$ cat src/rtl/cpu_pkg.sv
// Shared types and constants for the pipeline hazard/forwarding control.
package cpu_pkg;

    localparam int unsigned DEF_REG_W = 3;
    localparam int unsigned SEQ_W     = 3;

    typedef enum logic [1:0] {
        RUN   = 2'd0,
        STALL = 2'd1,
        FLUSH = 2'd2
    } state_t;

    localparam logic [1:0] FWD_RF    = 2'd0;
    localparam logic [1:0] FWD_EXMEM = 2'd1;
    localparam logic [1:0] FWD_MEMWB = 2'd2;

    // Operand source pick; a younger EX producer wins over MEM, loads in EX never forward.
    function automatic logic [1:0] fwd_pick(
        input logic use_src,
        input logic ex_wb,
        input logic ex_load,
        input logic ex_hit,
        input logic mem_wb,
        input logic mem_hit
    );
        if (use_src && ex_wb && !ex_load && ex_hit) begin
            return FWD_EXMEM;
        end
        if (use_src && mem_wb && mem_hit) begin
            return FWD_MEMWB;
        end
        return FWD_RF;
    endfunction

endpackage

$ cat src/rtl/hazard_control_unit_if.sv
// Pipeline-side view of the hazard control unit: stage info in, control/forwarding out.
interface hazard_control_unit_if
    import cpu_pkg::*;
#(
    parameter int unsigned REG_W = DEF_REG_W,
    parameter int unsigned CNT_W = 16
);
    logic [REG_W-1:0] id_src1;
    logic [REG_W-1:0] id_src2;
    logic             id_use1;
    logic             id_use2;
    logic [REG_W-1:0] ex_dst;
    logic             ex_wb;
    logic             ex_mem_read;
    logic [REG_W-1:0] mem_dst;
    logic             mem_wb;
    logic             jump_occured;
    logic             pc_write;
    logic             ifid_write;
    logic             ifid_flush;
    logic             idex_bubble;
    logic [1:0]       fwd_sel1;
    logic [1:0]       fwd_sel2;
    logic             busy;
    logic [CNT_W-1:0] stall_cnt;
    logic [CNT_W-1:0] flush_cnt;

    modport master (
        output id_src1, id_src2, id_use1, id_use2, ex_dst, ex_wb, ex_mem_read,
               mem_dst, mem_wb, jump_occured,
        input  pc_write, ifid_write, ifid_flush, idex_bubble, fwd_sel1, fwd_sel2,
               busy, stall_cnt, flush_cnt
    );

    modport slave (
        input  id_src1, id_src2, id_use1, id_use2, ex_dst, ex_wb, ex_mem_read,
               mem_dst, mem_wb, jump_occured,
        output pc_write, ifid_write, ifid_flush, idex_bubble, fwd_sel1, fwd_sel2,
               busy, stall_cnt, flush_cnt
    );
endinterface

$ cat src/rtl/sat_counter.sv
// Event counter that sticks at all-ones.
module sat_counter #(
    parameter int unsigned CNT_W = 16
) (
    input  logic             clk,
    input  logic             rst,
    input  logic             inc,
    output logic [CNT_W-1:0] count
);
    // Count events until the all-ones ceiling.
    always_ff @(posedge clk or posedge rst) begin
        if (rst) begin
            count <= '0;
        end else if (inc && (count != '1)) begin
            count <= count + CNT_W'(1);
        end
    end
endmodule

$ cat src/rtl/hazard_control_unit.sv
// Load-use stall, taken-jump flush and operand forwarding control for the 5-stage core.
module hazard_control_unit
    import cpu_pkg::*;
#(
    parameter int unsigned REG_W             = DEF_REG_W,
    parameter int unsigned FLUSH_CYCLES      = 2,
    parameter int unsigned LOAD_STALL_CYCLES = 1,
    parameter int unsigned CNT_W             = 16
) (
    input logic                  clk,
    input logic                  rst,
    hazard_control_unit_if.slave bus
);
    logic [REG_W-1:0] src1;
    logic [REG_W-1:0] src2;
    logic [REG_W-1:0] ex_dst;
    logic [REG_W-1:0] mem_dst;
    logic             hz;
    state_t           state;
    state_t           next_state;
    logic [SEQ_W-1:0] seq;
    logic [SEQ_W-1:0] next_seq;
    logic             pc_write;
    logic             ifid_write;
    logic             ifid_flush;
    logic             idex_bubble;
    logic             stall_ev;
    logic             flush_ev;
    logic [1:0]       fwd_sel1;
    logic [1:0]       fwd_sel2;
    logic [1:0]       next_sel1;
    logic [1:0]       next_sel2;
    logic [CNT_W-1:0] stall_cnt;
    logic [CNT_W-1:0] flush_cnt;

    assign src1    = bus.id_src1;
    assign src2    = bus.id_src2;
    assign ex_dst  = bus.ex_dst;
    assign mem_dst = bus.mem_dst;

    // Load in EX feeding an operand the ID instruction actually reads.
    assign hz = bus.ex_mem_read && bus.ex_wb &&
                ((bus.id_use1 && (src1 == ex_dst)) || (bus.id_use2 && (src2 == ex_dst)));

    // State and remaining-cycle register.
    always_ff @(posedge clk or posedge rst) begin
        if (rst) begin
            state <= RUN;
            seq   <= '0;
        end else begin
            state <= next_state;
            seq   <= next_seq;
        end
    end

    // Next state and pipeline control; jump outranks a load-use hazard.
    always_comb begin
        next_state  = state;
        next_seq    = seq;
        pc_write    = 1'b1;
        ifid_write  = 1'b1;
        ifid_flush  = 1'b0;
        idex_bubble = 1'b0;
        stall_ev    = 1'b0;
        flush_ev    = 1'b0;
        unique case (state)
            RUN: begin
                if (bus.jump_occured) begin
                    ifid_flush  = 1'b1;
                    idex_bubble = 1'b1;
                    flush_ev    = 1'b1;
                    if (FLUSH_CYCLES > 1) begin
                        next_state = FLUSH;
                        next_seq   = SEQ_W'(FLUSH_CYCLES - 2);
                    end
                end else if (hz) begin
                    pc_write    = 1'b0;
                    ifid_write  = 1'b0;
                    idex_bubble = 1'b1;
                    stall_ev    = 1'b1;
                    if (LOAD_STALL_CYCLES > 1) begin
                        next_state = STALL;
                        next_seq   = SEQ_W'(LOAD_STALL_CYCLES - 2);
                    end
                end
            end
            STALL: begin
                pc_write    = 1'b0;
                ifid_write  = 1'b0;
                idex_bubble = 1'b1;
                stall_ev    = 1'b1;
                if (seq == '0) begin
                    next_state = RUN;
                end else begin
                    next_seq = seq - SEQ_W'(1);
                end
            end
            FLUSH: begin
                ifid_flush  = 1'b1;
                idex_bubble = 1'b1;
                if (seq == '0) begin
                    next_state = RUN;
                end else begin
                    next_seq = seq - SEQ_W'(1);
                end
            end
            default: begin
                next_state = RUN;
                next_seq   = '0;
            end
        endcase
    end

    // Operand selects for the instruction about to enter EX; a bubble gets none.
    always_comb begin
        next_sel1 = fwd_pick(bus.id_use1, bus.ex_wb, bus.ex_mem_read, src1 == ex_dst,
                             bus.mem_wb, src1 == mem_dst);
        next_sel2 = fwd_pick(bus.id_use2, bus.ex_wb, bus.ex_mem_read, src2 == ex_dst,
                             bus.mem_wb, src2 == mem_dst);
        if (idex_bubble) begin
            next_sel1 = FWD_RF;
            next_sel2 = FWD_RF;
        end
    end

    // Forwarding select registers.
    always_ff @(posedge clk or posedge rst) begin
        if (rst) begin
            fwd_sel1 <= FWD_RF;
            fwd_sel2 <= FWD_RF;
        end else begin
            fwd_sel1 <= next_sel1;
            fwd_sel2 <= next_sel2;
        end
    end

    sat_counter #(.CNT_W(CNT_W)) u_stall_cnt (
        .clk   (clk),
        .rst   (rst),
        .inc   (stall_ev),
        .count (stall_cnt)
    );

    sat_counter #(.CNT_W(CNT_W)) u_flush_cnt (
        .clk   (clk),
        .rst   (rst),
        .inc   (flush_ev),
        .count (flush_cnt)
    );

    assign bus.pc_write    = pc_write;
    assign bus.ifid_write  = ifid_write;
    assign bus.ifid_flush  = ifid_flush;
    assign bus.idex_bubble = idex_bubble;
    assign bus.fwd_sel1    = fwd_sel1;
    assign bus.fwd_sel2    = fwd_sel2;
    assign bus.busy        = (state != RUN);
    assign bus.stall_cnt   = stall_cnt;
    assign bus.flush_cnt   = flush_cnt;
endmodule

$ cat src/flat_wrapper.sv
// flat-port wrapper written by rule: the top's interface ports become plain ports
module hazard_control_unit_flat import cpu_pkg::*;
#(
    parameter int unsigned REG_W             = DEF_REG_W,
    parameter int unsigned FLUSH_CYCLES      = 2,
    parameter int unsigned LOAD_STALL_CYCLES = 1,
    parameter int unsigned CNT_W             = 16
)
  (clk, rst, bus_id_src1, bus_id_src2, bus_id_use1, bus_id_use2, bus_ex_dst, bus_ex_wb, bus_ex_mem_read, bus_mem_dst, bus_mem_wb, bus_jump_occured, bus_pc_write, bus_ifid_write, bus_ifid_flush, bus_idex_bubble, bus_fwd_sel1, bus_fwd_sel2, bus_busy, bus_stall_cnt, bus_flush_cnt);
  hazard_control_unit_if #(.REG_W(REG_W), .CNT_W(CNT_W)) bus_i ();
  input logic clk;
  input logic rst;
  input wire logic [$bits(bus_i.id_src1)-1:0] bus_id_src1;
  input wire logic [$bits(bus_i.id_src2)-1:0] bus_id_src2;
  input wire logic [$bits(bus_i.id_use1)-1:0] bus_id_use1;
  input wire logic [$bits(bus_i.id_use2)-1:0] bus_id_use2;
  input wire logic [$bits(bus_i.ex_dst)-1:0] bus_ex_dst;
  input wire logic [$bits(bus_i.ex_wb)-1:0] bus_ex_wb;
  input wire logic [$bits(bus_i.ex_mem_read)-1:0] bus_ex_mem_read;
  input wire logic [$bits(bus_i.mem_dst)-1:0] bus_mem_dst;
  input wire logic [$bits(bus_i.mem_wb)-1:0] bus_mem_wb;
  input wire logic [$bits(bus_i.jump_occured)-1:0] bus_jump_occured;
  output wire logic [$bits(bus_i.pc_write)-1:0] bus_pc_write;
  output wire logic [$bits(bus_i.ifid_write)-1:0] bus_ifid_write;
  output wire logic [$bits(bus_i.ifid_flush)-1:0] bus_ifid_flush;
  output wire logic [$bits(bus_i.idex_bubble)-1:0] bus_idex_bubble;
  output wire logic [$bits(bus_i.fwd_sel1)-1:0] bus_fwd_sel1;
  output wire logic [$bits(bus_i.fwd_sel2)-1:0] bus_fwd_sel2;
  output wire logic [$bits(bus_i.busy)-1:0] bus_busy;
  output wire logic [$bits(bus_i.stall_cnt)-1:0] bus_stall_cnt;
  output wire logic [$bits(bus_i.flush_cnt)-1:0] bus_flush_cnt;
  assign bus_i.id_src1 = bus_id_src1;
  assign bus_i.id_src2 = bus_id_src2;
  assign bus_i.id_use1 = bus_id_use1;
  assign bus_i.id_use2 = bus_id_use2;
  assign bus_i.ex_dst = bus_ex_dst;
  assign bus_i.ex_wb = bus_ex_wb;
  assign bus_i.ex_mem_read = bus_ex_mem_read;
  assign bus_i.mem_dst = bus_mem_dst;
  assign bus_i.mem_wb = bus_mem_wb;
  assign bus_i.jump_occured = bus_jump_occured;
  assign bus_pc_write = bus_i.pc_write;
  assign bus_ifid_write = bus_i.ifid_write;
  assign bus_ifid_flush = bus_i.ifid_flush;
  assign bus_idex_bubble = bus_i.idex_bubble;
  assign bus_fwd_sel1 = bus_i.fwd_sel1;
  assign bus_fwd_sel2 = bus_i.fwd_sel2;
  assign bus_busy = bus_i.busy;
  assign bus_stall_cnt = bus_i.stall_cnt;
  assign bus_flush_cnt = bus_i.flush_cnt;
  hazard_control_unit #(.REG_W(REG_W), .FLUSH_CYCLES(FLUSH_CYCLES), .LOAD_STALL_CYCLES(LOAD_STALL_CYCLES), .CNT_W(CNT_W)) u_core (.clk(clk), .rst(rst), .bus(bus_i));
endmodule
$ cat config.mk
export PLATFORM = ihp-sg13g2
export DESIGN_NAME = hazard_control_unit_flat
export DESIGN_NICKNAME = d
export VERILOG_FILES = /design/src/rtl/cpu_pkg.sv /design/src/rtl/hazard_control_unit_if.sv /design/src/rtl/sat_counter.sv /design/src/rtl/hazard_control_unit.sv /design/src/flat_wrapper.sv
export SDC_FILE = /design/constraint.sdc
export NUM_CORES = 1
export LEC_CHECK = 0
export ABC_AREA = 1
export BUFFER_PORTS_ARGS = -buffer_cell sg13g2_buf_4
export CAP_MARGIN = 30
export CORE_MARGIN = 20
export CORE_UTILIZATION = 50
export CTS_BUF_LIST = sg13g2_buf_16
export CTS_CLUSTER_SIZE = 4
export DETAILED_ROUTE_END_ITERATION = 6
export PLACE_DENSITY = 0.73
export SLEW_MARGIN = 10
export SYNTH_ARGS = -nofsm -noshare
export SYNTH_HDL_FRONTEND = slang
export SYNTH_SLANG_ARGS = --single-unit
$ cat constraint.sdc
create_clock -name clk -period 1.65 [get_ports clk]
set_input_delay 0.33 -clock clk [delete_from_list [all_inputs] [get_ports clk]]
set_output_delay 0.33 -clock clk [all_outputs]
set_load 0.02 [all_outputs]
# --- Word level (Yosys, flattened, before mapping) ---
# Cells that the tools add are included.
word_totals:
  reg_bits: 41
  latch_bits: 0
  ram_bits: 0
  romBits: 0
  input_bits: 20
  elab_cells: 77
  n_memories: 0
classes:
  n_addsub: 3
  multipliers: 0
  div: 0
  n_lt_le_gt_ge: 0
  eq_ne: 11
  shift: 0
  mux: 33
  n_bitwise: 0
  reduce_logical: 24
op_table:
  columns: ["op", "n"]
  rows:
  - ["$add A16 B1 Y16 const B", 2]
  - ["$ne A16 B16 Y1 const B", 2]
  - ["$mux W2", 12]
  - ["$logic_and A1 B1 Y1", 16]
  - ["$mux W1", 13]
  - ["$eq A3 B3 Y1", 4]
  - ["$pmux W1 S2", 4]
  - ["$mux W3", 2]
  - ["$pmux W3 S2", 1]
  - ["$ne A2 B2 Y1 const B", 2]
  - ["$pmux W2 S2", 1]
  - ["$reduce_and A2 Y1", 2]
  - ["$logic_not A3 Y1", 1]
  - ["$sub A3 B1 Y3 const B", 1]
  - ["$eq A2 B1 Y1 const B", 1]
  - ["$eq A2 B2 Y1 const B", 1]
  - ["$logic_not A2 Y1", 1]
  - ["$ne A2 B1 Y1 const B", 1]
  - ["$reduce_bool A2 Y1", 1]
  - ["$reduce_or A2 Y1", 1]
  - ["$logic_not A1 Y1", 1]
  - ["$logic_or A1 B1 Y1", 1]

# --- Depth between registers and ports, before layout ---
# Gate-level depths: netlist (run 1).
depth:
  depth_word: 8
  mapped_depth: 15

# --- By module ---
# A second synthesis (run 1) with hierarchy kept.
hier_totals:
  hier_cells: 299
  hier_area_um2: 4358.2
modules_own_cells:
  columns: ["module", "n_inst", "cells_per_inst", "area_per_inst_um2", "seq_area_each_um2"]
  rows:
  - ["sat_counter", 2, 107, 1633.0, 783.8]
  - ["hazard_control_unit", 1, 85, 1092.3, 391.9]

# --- Worst setup path after synthesis (run 1) ---
# Ideal clock, no wire load.
synth_timing:
  path_type: "register to register"
  start: "register u_core.u_flush_cnt.count[0]"
  end: "register u_core.u_flush_cnt.count[0]"
  setup_time_ns: 0.119
  t_arrival_ns: 1.510
  required_ns: 1.531
  setup_slack_ns: 0.021
  path_stages_with_launch: 16
  period_less_slack_ns: 1.629
  cell_sequence: "dfrbpq_1 nand2_2 nor2b_2 nand2_2 nor2b_2 nand2_2 nor2b_2 nand2_1 nor2b_2 nand4_1 nor3_2 nand2_2 nand2_2 buf_8 nand2_1 nand2_1"
synth_via:
  elab_chain_len: 2
  word_cells_on_any_way: 3
  classes_between: "add/sub (1); eq/ne (1); reduce/logical (1)"
synth_rtl:
  columns: ["item", "line_no", "rtl"]
  rows:
  - ["from (decl)", "sat_counter.sv:8", "output logic [CNT_W-1:0] count"]
  - ["from (signal assigned)", "sat_counter.sv:15", "count <= count + CNT_W'(1);"]
  - ["parallel branches: the longest is 2 deep, another holds $add A16 B1 Y16", null, null]
# Parallel ways; which one is timed is not known.
# A chain may end at the register's enable or synchronous reset.

# --- Worst setup path in the final report (run 1) ---
layout_timing:
  start: "input bus_ex_dst[1]"
  end: "output bus_pc_write"
layout_via:
  elab_chain_len: 7
  word_cells_on_any_way: 9
  classes_between: "eq/ne (2); mux (3); reduce/logical (4)"
layout_rtl:
  columns: ["item", "line_no", "rtl"]
  rows:
  - ["from (decl)", "flat_wrapper.sv:17", "input wire logic [$bits(bus_i.ex_dst)-1:0] bus_ex_dst;"]
  - ["$eq A3 B3 Y1", "hazard_control_unit.sv:43", "((bus.id_use1 && (src1 == ex_dst)) || (bus.id_use2 && (src2 == ex_dst)));"]
  - ["$logic_and A1 B1 Y1", "hazard_control_unit.sv:43", null]
  - ["$logic_or A1 B1 Y1 (*)", "hazard_control_unit.sv:43", null]
  - ["$logic_and A1 B1 Y1 (*)", "hazard_control_unit.sv:42", "assign hz = bus.ex_mem_read && bus.ex_wb &&"]
  - ["$mux W1 (*)", "hazard_control_unit.sv:76", "end else if (hz) begin"]
  - ["$mux W1 (*)", "hazard_control_unit.sv:68", "if (bus.jump_occured) begin"]
  - ["$pmux W1 S2 (*)", "hazard_control_unit.sv:66", "unique case (state)"]
  - ["to (decl)", "flat_wrapper.sv:23", "output wire logic [$bits(bus_i.pc_write)-1:0] bus_pc_write;"]
# Mark *: on every way between the ends. The rest lies on a longest branch, timed or not.

==> results of run 1 <==
[through the flow]
step,setup slack (ns),util (%)
final,0.0803,72.7
after global routing,-0.0589,72.7
after CTS,0.0713,70.5
after detailed placement,0.0636,65.2
after global placement,0.0845,65.2
after floorplan,0.0214,-
[logic make-up after synthesis]
kind of cell	Yosys count	synth area share, %
compound gates	13	3.15
xor+xnor	26	9.37
buf+inv	34	5.59
flops	40	48.6
simple gates	156	33.2
[state kept, by name, indices dropped and copies added (netlist names)]
name                      flops
u_core.u_stall_cnt.count     16
u_core.state                  1
u_core.u_flush_cnt.count     16
u_core.seq                    3
u_core.bus.fwd_sel1           2
u_core.bus.fwd_sel2           2
[per-layer routing]
| layer | wire, um | global-route usage, % | vias up |
|---|---|---|---|
| Metal1 | - | - | 1105 |
| Metal2 | 4470 | 17.5 | 841 |
| Metal3 | 3420 | 10.1 | 14 |
| Metal4 | 92 | 0 | 0 |
| Metal5 | 0 | 0 | - |
[power by group through the flow]
stage               Sequential (W)  Combinational (W)  Clock (W)
floorplan                  0.00158           0.000235          0
global placement           0.00152           0.000517          0
CTS                        0.00151           0.000529    0.00110
global route               0.00152           0.000595    0.00114
detailed placement         0.00152           0.000521          0
finish                     0.00151           0.000540    0.00109
[cell type report]
class | count | share of cell area [%]
sequential | 40 | 34.8
multi-input combinational | 195 | 33.7
timing repair buffer | 101 | 21.6
clock buffer | 9 | 7.24
inverter | 27 | 2.64
[worst max-delay path: stages]
cell and delay [ns]:
buf_4 0.06, inv_1 0.04, nor2_1 0.03, inv_1 0.03
and3_1 0.11, and2_1 0.10, nand2b_1 0.07, nand3_1 0.09
nor2_1 0.10, inv_1 0.15, buf_4 0.13
[layout by cell type, fill, tap and decap left out, types with 3 or more instances in the layout]
cell type	count
a21oi_1	7
nor3_2	4
nand2_2	20
o21ai_1	4
nand4_1	4
nor2_1	14
nor3_1	5
xnor2_1	10
buf_2	5
buf_16	9
xor2_1	16
nand3_1	34
dfrbpq_2	3
nor2b_1	5
buf_1	33
dfrbpq_1	37
buf_4	61
nor2b_2	4
inv_1	26
nand2_1	57
[path summary, 6_finish.rpt]
path / end / slack [ns] / depth (start not counted) / from
max reg2reg: u_core.u_stall_cnt.count[6] / 0.08 / 12 / u_core.u_stall_cnt.count[0]
min reg2reg: u_core.seq[2] / 0.27 / 2 / u_core.seq[2]
max: bus_pc_write / 0.08 / 11 / bus_ex_dst[1]
min in group asynchronous: u_core.u_stall_cnt.count[9] / 0.53 / 2 / rst
min: u_core.seq[2] / 0.27 / 2 / u_core.seq[2]
max in group asynchronous: u_core.u_stall_cnt.count[14] / 0.73 / 4 / rst
[timing repair]
| action | CTS | global route |
|---|---|---|
| gates resized for setup | 0 | 25 |
| setup buffers | 0 | 12 |
| setup endpoints to repair | 0 | 27 |
==> results.toml, run 1 <==
[routing]
ant_nets = 0
vias = 1960
drcViolationCount = 0
drt_iter0_markers = 116
wl_per_cell_um = 21.5
drt_pre_antenna_iters = 5
via_per_inst = 5.27
wl_um = 7990

[clocking]
path_clk_slew_ns = 0.02
cts_max_path_buffers = 2
h-tree-depth = 3
cts_tree = "done"
root_buffer = "buf_16"
insertion_delay_ns = 0.16
numCtsBuffers = 9
cts_num_sinks = 40
cts_hold_buf = 0

[cells_and_area]
antenna_cells = 0
ff_latch_area_sq_mm = 0.00197
drive_gt1_share_pct = 29.6
fin_area_sq_mm = 0.00564
fillers = 389
instances_no_fill = 372
area_growth_pct = 40.0
multi_input_area_sq_mm = 0.00190
fin_nets = 394

[floorplan]
start_util_pct = 51.9
die_area_sq_mm = 0.0168
core_region_area_sq_mm = 0.00776
fp.dieW_um = 130
nWellTaps = 0
io_pins = 61
num_rows = 23
die_y_um = 130

[placed_design]
port_buffers = 60
place_congestion = 0.566
dp_hpwl_um = 6440
dp.cells = 352
post_dp_cell_area_sq_mm = 0.00506

[synthesis]
postSynthCellCount = 269
synthDistinctLibCells = 26
synth_nets = 289
yosysMostFrequentCell = "nand2_1"
yosys-top-cells-count = "70 x nand2_1, 40 x dfrbpq_1, 34 x nand3_1, 27 x inv_1, 16 x xor2_1"
ys_warn_count = 1
synth_top_flop_cell = "dfrbpq_1"
yosysSeqAreaShare_pct = 48.6
yosysTopAreaCell = "dfrbpq_1"
synth_seq_cells = 40
avgSynthCellArea_sq_um = 15.0
synthTopCellsByArea = "dfrbpq_1 49%, nand2_1 13%, nand3_1 7.7%"
syn-cell-area_sq_mm = 0.00403
netlist.area_leader.share_pct = 48.6

[sta]
min_period_over_period_pct = 95.1
slew_viol_final = 0
whs_ns = 0.274
drv_fanout = 0
max_freq_ghz = 0.637
setup_viol = 0
fin_tns_setup_ns = 0
rsz0062_at_grt = "yes"
worstMarginPinSlew_ns = 0.235
hold_violations = 0
relSlewSlack_pct = 90.6
clock-skew-final_ns = 0.00184
min_period_ns = 1.57

[global_routing]
grt_max_degree = 9
antenna_found_initial = 0
grt_overflow = 0
grt_pass1_vias = 2057
grt_pass1_wl_um = 12600
grtUsageTotal_pct = 6.65

[min_path]
hold_path.class = "flip-flop to flip-flop"

[pwr]
swShare_pct = 20.0
p_comb_share_pct = 17.2
ir_drop_mv = 5.64
p_seq_share_pct = 48.1
p_switching_w = 0.000629
leakagePower_nw = 170
powerDensity_mw_per_mm2 = 557
p_int_w = 0.00251
clkPwrFrac_pct = 34.7
fin_total_pwr_w = 0.00314

[setup_path]
cp_max_fo = 8
crit_required_ns = 1.32
crit_type = "primary input to output port"
end_kind = "output port"
critPathLaunchType = "primary input"
critical_path_arrival_ns = 1.24

[run]
max_cap_violations = 0

[status]
run_status = "complete, no violations"
(Power assumes the default switching activity.)
==> run 2, diff against run 1 <==
--- a/config.mk
+++ b/config.mk
@@ -8,12 +8,14 @@
 export ABC_AREA = 1
 export BUFFER_PORTS_ARGS = -buffer_cell sg13g2_buf_4
 export CAP_MARGIN = 30
+export CELL_PAD_IN_SITES_DETAIL_PLACEMENT = 0
+export CELL_PAD_IN_SITES_GLOBAL_PLACEMENT = 2
 export CORE_MARGIN = 20
-export CORE_UTILIZATION = 50
+export CORE_UTILIZATION = 34
 export CTS_BUF_LIST = sg13g2_buf_16
 export CTS_CLUSTER_SIZE = 4
 export DETAILED_ROUTE_END_ITERATION = 6
-export PLACE_DENSITY = 0.73
+export PLACE_DENSITY = 0.79
 export SLEW_MARGIN = 10
 export SYNTH_ARGS = -nofsm -noshare
 export SYNTH_HDL_FRONTEND = slang
==> run 2 against run 1 <==
  * Core utilization down 23 points
  * Flip-flop and latch count unchanged
  * Worst setup slack worse by 0.014 ns
  * Wire length up 4.9%
  * Sequential power about the same
  * Total power up 2.1%
  * First-iteration DRC count down 32%
  * Sequential share of layout area down 0.64 points
  * Critical path depth up 5
  * Critical path type is now flip-flop to flip-flop
  * Highest routed layer unchanged
==> results.toml, run 2 (synthesis gave the netlist of run 1 again) <==
[routing]
ant_nets = 0
wl_um = 8380
drcViolationCount = 0
via_per_inst = 5.28
drt_pre_antenna_iters = 4
wl_per_cell_um = 21.9
vias = 2022
drt_iter0_markers = 79

[clocking]
insertion_delay_ns = 0.16
cts_hold_buf = 0
cts_max_path_buffers = 2
h-tree-depth = 3
cts_num_sinks = 40
path_clk_slew_ns = 0.02
numCtsBuffers = 9
root_buffer = "buf_16"
cts_tree = "done"

[pwr]
ir_drop_mv = 11.5
p_switching_w = 0.000667
clkPwrFrac_pct = 34.4
p_comb_share_pct = 18.3
leakagePower_nw = 396
powerDensity_mw_per_mm2 = 558
p_seq_share_pct = 47.3
swShare_pct = 20.8
p_int_w = 0.00254

[global_routing]
grt_overflow = 0
grt_max_degree = 9
antenna_found_initial = 0
grt_pass1_vias = 2115
grtUsageTotal_pct = 5.27
grt_pass1_wl_um = 12900

[sta]
clock-skew-final_ns = 0.00186
min_period_ns = 1.58
max_freq_ghz = 0.632
hold_violations = 0
relSlewSlack_pct = 91.9
rsz0062_at_grt = "yes"
setup_viol = 0
slew_viol_final = 0
drv_fanout = 0
fin_tns_setup_ns = 0
worstMarginPinSlew_ns = 0.202
min_period_over_period_pct = 96.0

[floorplan]
io_pins = 61
num_rows = 28
fp.dieW_um = 149
core_region_area_sq_mm = 0.0115
die_y_um = 149
start_util_pct = 35.1
die_area_sq_mm = 0.0222
nWellTaps = 0

[min_path]
hold_path.class = "flip-flop to flip-flop"
hold_depth = 2

[cells_and_area]
reg_top3 = "u_core.u_flush_cnt.count x16, u_core.u_stall_cnt.count x16, u_core.seq x3"
fillers = 687
post-route-util_pct = 50.1
layout_commonest_cell = "buf_4"
area_growth_pct = 42.8
antenna_cells = 0
multi_input_area_sq_mm = 0.00192
mostFrequentLayoutCells = "61 x buf_4, 52 x nand2_1, 42 x buf_1"
fin_nets = 405
ff_latch_area_sq_mm = 0.00197
drive_gt1_share_pct = 31.3

[placed_design]
dp_hpwl_um = 6510
port_buffers = 60
place_congestion = 0.579

[setup_path]
r2r_slack_ns = 0.07
ff2ff_path_depth = 16
end_kind = "flip-flop"
critical_path_arrival_ns = 1.62
crit_end = "u_core.u_flush_cnt.count[11]"
cp_max_fo = 5
timing.rr.start = "u_core.u_flush_cnt.count[1]"
crit_type = "flip-flop to flip-flop"
timing.rr.end = "u_core.u_flush_cnt.count[11]"
crit_required_ns = 1.69
critPathLaunchType = "flip-flop"
crit_start = "u_core.u_flush_cnt.count[1]"

[status]
run_status = "complete, no violations"

[run]
max_cap_violations = 0
-- run 2: cell types whose count changed in the layout (fill, tap and decap cells not counted) --
cell / change
dfrbpq_1: -1
inv_2: +1
buf_2: +2
nand2_1: -5
nand2_2: +5
inv_4: +1
buf_1: +9
dfrbpq_2: +1
inv_1: -2
-- run 2: cell type report --
type	count	area share, %
clock buffer	9	7.10
inverter	27	2.71
multi-input combinational	195	33.4
sequential	40	34.2
timing repair buffer	112	22.6
-- run 2: power by group through the flow --
stage / clock network (W) / registers [W] / logic [W]
after floorplan: 0 / 0.00158 / 0.000235
after global placement: 0 / 0.00152 / 0.000530
after detailed placement: 0 / 0.00152 / 0.000532
after CTS: 0.00112 / 0.00151 / 0.000538
after global routing: 0.00116 / 0.00153 / 0.000645
final: 0.00110 / 0.00152 / 0.000587
-- run 2: per-stage QoR --
stage	area, sq um	hold WS, ns	worst slack (ns)	total power, W	cells
floorplan	4030	0.259	0.0214	0.00181	269
finish	5750	0.283	0.0666	0.00321	383
CTS	5510	0.283	0.0191	0.00317	368
detailed placement	5110	0.277	0.0296	0.00205	359
global placement	5110	0.282	0.0528	0.00205	359
global route	5750	0.288	-0.0708	0.00333	383
-- run 2: timing repair --
action | 4_1_cts | 5_1_grt
gates resized for setup | 0 | 32
endpoints found under the setup margin | 0 | 32
setup buffers | 0 | 15
-- run 2: worst max-delay path: stages, from the launching register on --
cell	delay, ns
dfrbpq_1	0.18
nand2_2	0.06
nor2b_2	0.07
nand2_2	0.06
nor2b_2	0.08
nand2_2	0.08
nor2b_2	0.08
nand2_2	0.07
nor2b_2	0.07
nand4_1	0.10
buf_2	0.11
nor3_2	0.11
nand2_2	0.10
nand2_2	0.10
buf_2	0.11
nand2_1	0.05
nand2_1	0.03
-- run 2: how the worst min path moves through the flow --
| stage | from | end | slack (ns) |
|---|---|---|---|
| after floorplan | u_core.seq[2] | u_core.seq[2] | 0.26 |
| final | u_core.seq[2] | u_core.seq[2] | 0.28 |
| after CTS | u_core.seq[2] | u_core.seq[2] | 0.28 |
| after detailed placement | u_core.seq[2] | u_core.seq[2] | 0.28 |
| after global placement | u_core.seq[2] | u_core.seq[2] | 0.28 |
| after global routing | u_core.seq[2] | u_core.seq[2] | 0.29 |
-- run 2: metal layers --
metal   GRT usage (%)  routed length [um]  part of all wire (%)
Metal5              0                   0                     0
Metal4              0                  70                  0.84
Metal3           8.70                3990                    48
Metal2           12.9                4320                    52
==> run 3, diff against run 2 <==
--- a/config.mk
+++ b/config.mk
@@ -11,11 +11,11 @@
 export CELL_PAD_IN_SITES_DETAIL_PLACEMENT = 0
 export CELL_PAD_IN_SITES_GLOBAL_PLACEMENT = 2
 export CORE_MARGIN = 20
-export CORE_UTILIZATION = 34
+export CORE_UTILIZATION = 30
 export CTS_BUF_LIST = sg13g2_buf_16
 export CTS_CLUSTER_SIZE = 4
 export DETAILED_ROUTE_END_ITERATION = 6
-export PLACE_DENSITY = 0.79
+export PLACE_DENSITY = 0.73
 export SLEW_MARGIN = 10
 export SYNTH_ARGS = -nofsm -noshare
 export SYNTH_HDL_FRONTEND = slang
==> constraint.sdc (replaced) <==
create_clock -name clk -period 1.45 [get_ports clk]
set_input_delay 0.29 -clock clk [delete_from_list [all_inputs] [get_ports clk]]
set_output_delay 0.29 -clock clk [all_outputs]
set_load 0.02 [all_outputs]
==> run 3 against run 2 <==
  * The run now ends with negative setup slack unresolved
  * Total power is 16% higher
  * Global-route usage is 0.11 points lower
  * Clock-buffer cell count stayed put
  * Via count is 4.3% higher
  * Cell area is 9.2% higher
  * Sequential power is 13% higher
  * Largest power group unchanged
==> results.toml, run 3 (synthesis gave the netlist of run 1 again) <==
[min_path]
hold_depth = 2
hold_start = "u_core.seq[0]"
min_to = "u_core.seq[0]"
hold_path.class = "flip-flop to flip-flop"

[run]
max_cap_violations = 0

[placed_design]
dp.cells = 386
post_dp_cell_area_sq_mm = 0.00543
port_buffers = 60
dp_hpwl_um = 7050
place_congestion = 0.539

[pwr]
powerDensity_mw_per_mm2 = 591
clkPwrFrac_pct = 34.8
ir_drop_mv = 5.82
leakagePower_nw = 440
p_switching_w = 0.000784
p_comb_share_pct = 18.8
swShare_pct = 21.1
p_int_w = 0.00292
p_seq_share_pct = 46.3

[floorplan]
nWellTaps = 0
die_area_sq_mm = 0.0243
start_util_pct = 31.8
die_y_um = 156
core_region_area_sq_mm = 0.0127
io_pins = 61
fp.dieW_um = 156
num_rows = 29

[setup_path]
critPathLaunchType = "flip-flop"
crit_type = "flip-flop to flip-flop"
end_kind = "flip-flop"
r2r_slack_ns = -0.15
timing.rr.end = "u_core.u_stall_cnt.count[3]"
timing.rr.start = "u_core.u_stall_cnt.count[1]"
critical_path_arrival_ns = 1.64
crit_required_ns = 1.49
ff2ff_path_depth = 18
cp_max_fo = 2

[sta]
setup_viol = 29
setup_ws_ns = -0.150
relSlewSlack_pct = 90.1
drv_fanout = 0
min_period_ns = 1.60
min_period_over_period_pct = 110
rsz0062_at_grt = "yes"
hold_violations = 0
clock-skew-final_ns = 0.00211
worstMarginPinSlew_ns = 0.248
slew_viol_final = 0
max_freq_ghz = 0.625
fin_tns_setup_ns = -1.80

[routing]
via_per_inst = 4.91
ant_nets = 0
vias = 2108
drcViolationCount = 0
wl_per_cell_um = 21.2
wl_um = 9100
drt_pre_antenna_iters = 4
drt_iter0_markers = 96

[clocking]
cts_max_path_buffers = 2
cts_tree = "done"
numCtsBuffers = 9
h-tree-depth = 3
cts_num_sinks = 40
root_buffer = "buf_16"
path_clk_slew_ns = 0.02
insertion_delay_ns = 0.16

[cells_and_area]
mostFrequentLayoutCells = "74 x buf_1, 63 x buf_4, 51 x nand2_2"
drive_gt1_share_pct = 37.5
reg_top3 = "u_core.u_flush_cnt.count x16, u_core.u_stall_cnt.count x16, u_core.seq x3"
instances_no_fill = 429
fin_area_sq_mm = 0.00628
layout_commonest_cell = "buf_1"
fillers = 782
area_growth_pct = 55.9
post-route-util_pct = 49.5
antenna_cells = 0
fin_nets = 446

[global_routing]
antenna_found_initial = 0
grt_overflow = 0
grt_max_degree = 9
grtUsageTotal_pct = 5.16
grt_pass1_vias = 2188
grt_pass1_wl_um = 13900

[status]
violations = "negative setup slack"
run_status = "complete, but fails checks"
[run 3: cell types whose count changed in the layout (fill, tap and decap cells not counted), sizes merged]
cell  delta
buf     +41
inv      +5
[run 3: worst max-delay path by stage]
stage / endpoint / start
final: u_core.u_stall_cnt.count[3] / u_core.u_stall_cnt.count[1]
after global routing: u_core.u_stall_cnt.count[11] / u_core.u_stall_cnt.count[1]
after CTS: u_core.u_stall_cnt.count[12] / u_core.u_stall_cnt.count[1]
after detailed placement: u_core.u_stall_cnt.count[7] / u_core.u_stall_cnt.count[2]
after global placement: u_core.u_stall_cnt.count[11] / u_core.u_stall_cnt.count[2]
after floorplan: u_core.u_flush_cnt.count[0] / u_core.u_flush_cnt.count[1]
[run 3: final cells by class]
class / instances / area [sq um] / area share (%)
Inverter: 27 / 156 / 2.48
Timing Repair Buffer: 153 / 1680 / 26.8
Sequential cell: 40 / 1970 / 31.4
Clock buffer: 9 / 408 / 6.50
Multi-Input combinational cell: 195 / 2030 / 32.4
Clock inverter: 5 / 27.2 / 0.433
[run 3: power groups by stage]
stage          Sequential [W]  Combinational [W]  Clock (W)
2_1_floorplan         0.00181           0.000280          0
3_3_place_gp          0.00173           0.000661          0
3_5_place_dp          0.00173           0.000659          0
4_1_cts               0.00172           0.000669    0.00132
5_1_grt               0.00173           0.000772    0.00136
6_report              0.00172           0.000699    0.00129
[run 3: timing repair]
action                                  CTS  global route
gates resized for setup                  12            35
pin swaps                                 2             9
cloned                                    0             0
endpoints found under the setup margin   30            35
setup buffers                             7            23
hold buffers                              0             0
[run 3: metrics by stage]
stage | hold slack (ns) | setup slack (ns) | power, W
6_report | 0.286 | -0.150 | 0.00371
2_1_floorplan | 0.259 | -0.143 | 0.00209
5_1_grt | 0.293 | -0.289 | 0.00386
3_3_place_gp | 0.270 | -0.156 | 0.00239
4_1_cts | 0.286 | -0.121 | 0.00371
3_5_place_dp | 0.279 | -0.128 | 0.00239
[run 3: metal layers]
layer | up-vias | wire [um] | global-route usage (%)
Metal5 | - | 0 | 0
Metal4 | 0 | 71 | 0
Metal3 | 6 | 4180 | 8.76
Metal2 | 889 | 4850 | 12.3
Metal1 | 1213 | - | -
[run 3: worst max-delay path: stages, from the launching register on]
cell,delay (ns)
dfrbpq_2,0.19
nand2_2,0.06
buf_1,0.07
buf_1,0.07
buf_1,0.07
buf_1,0.07
buf_1,0.06
buf_1,0.06
buf_1,0.06
buf_1,0.06
buf_1,0.06
buf_1,0.06
buf_1,0.06
buf_1,0.07
buf_1,0.06
buf_1,0.07
nor3_1,0.16
nand3_1,0.11
nand2_1,0.05
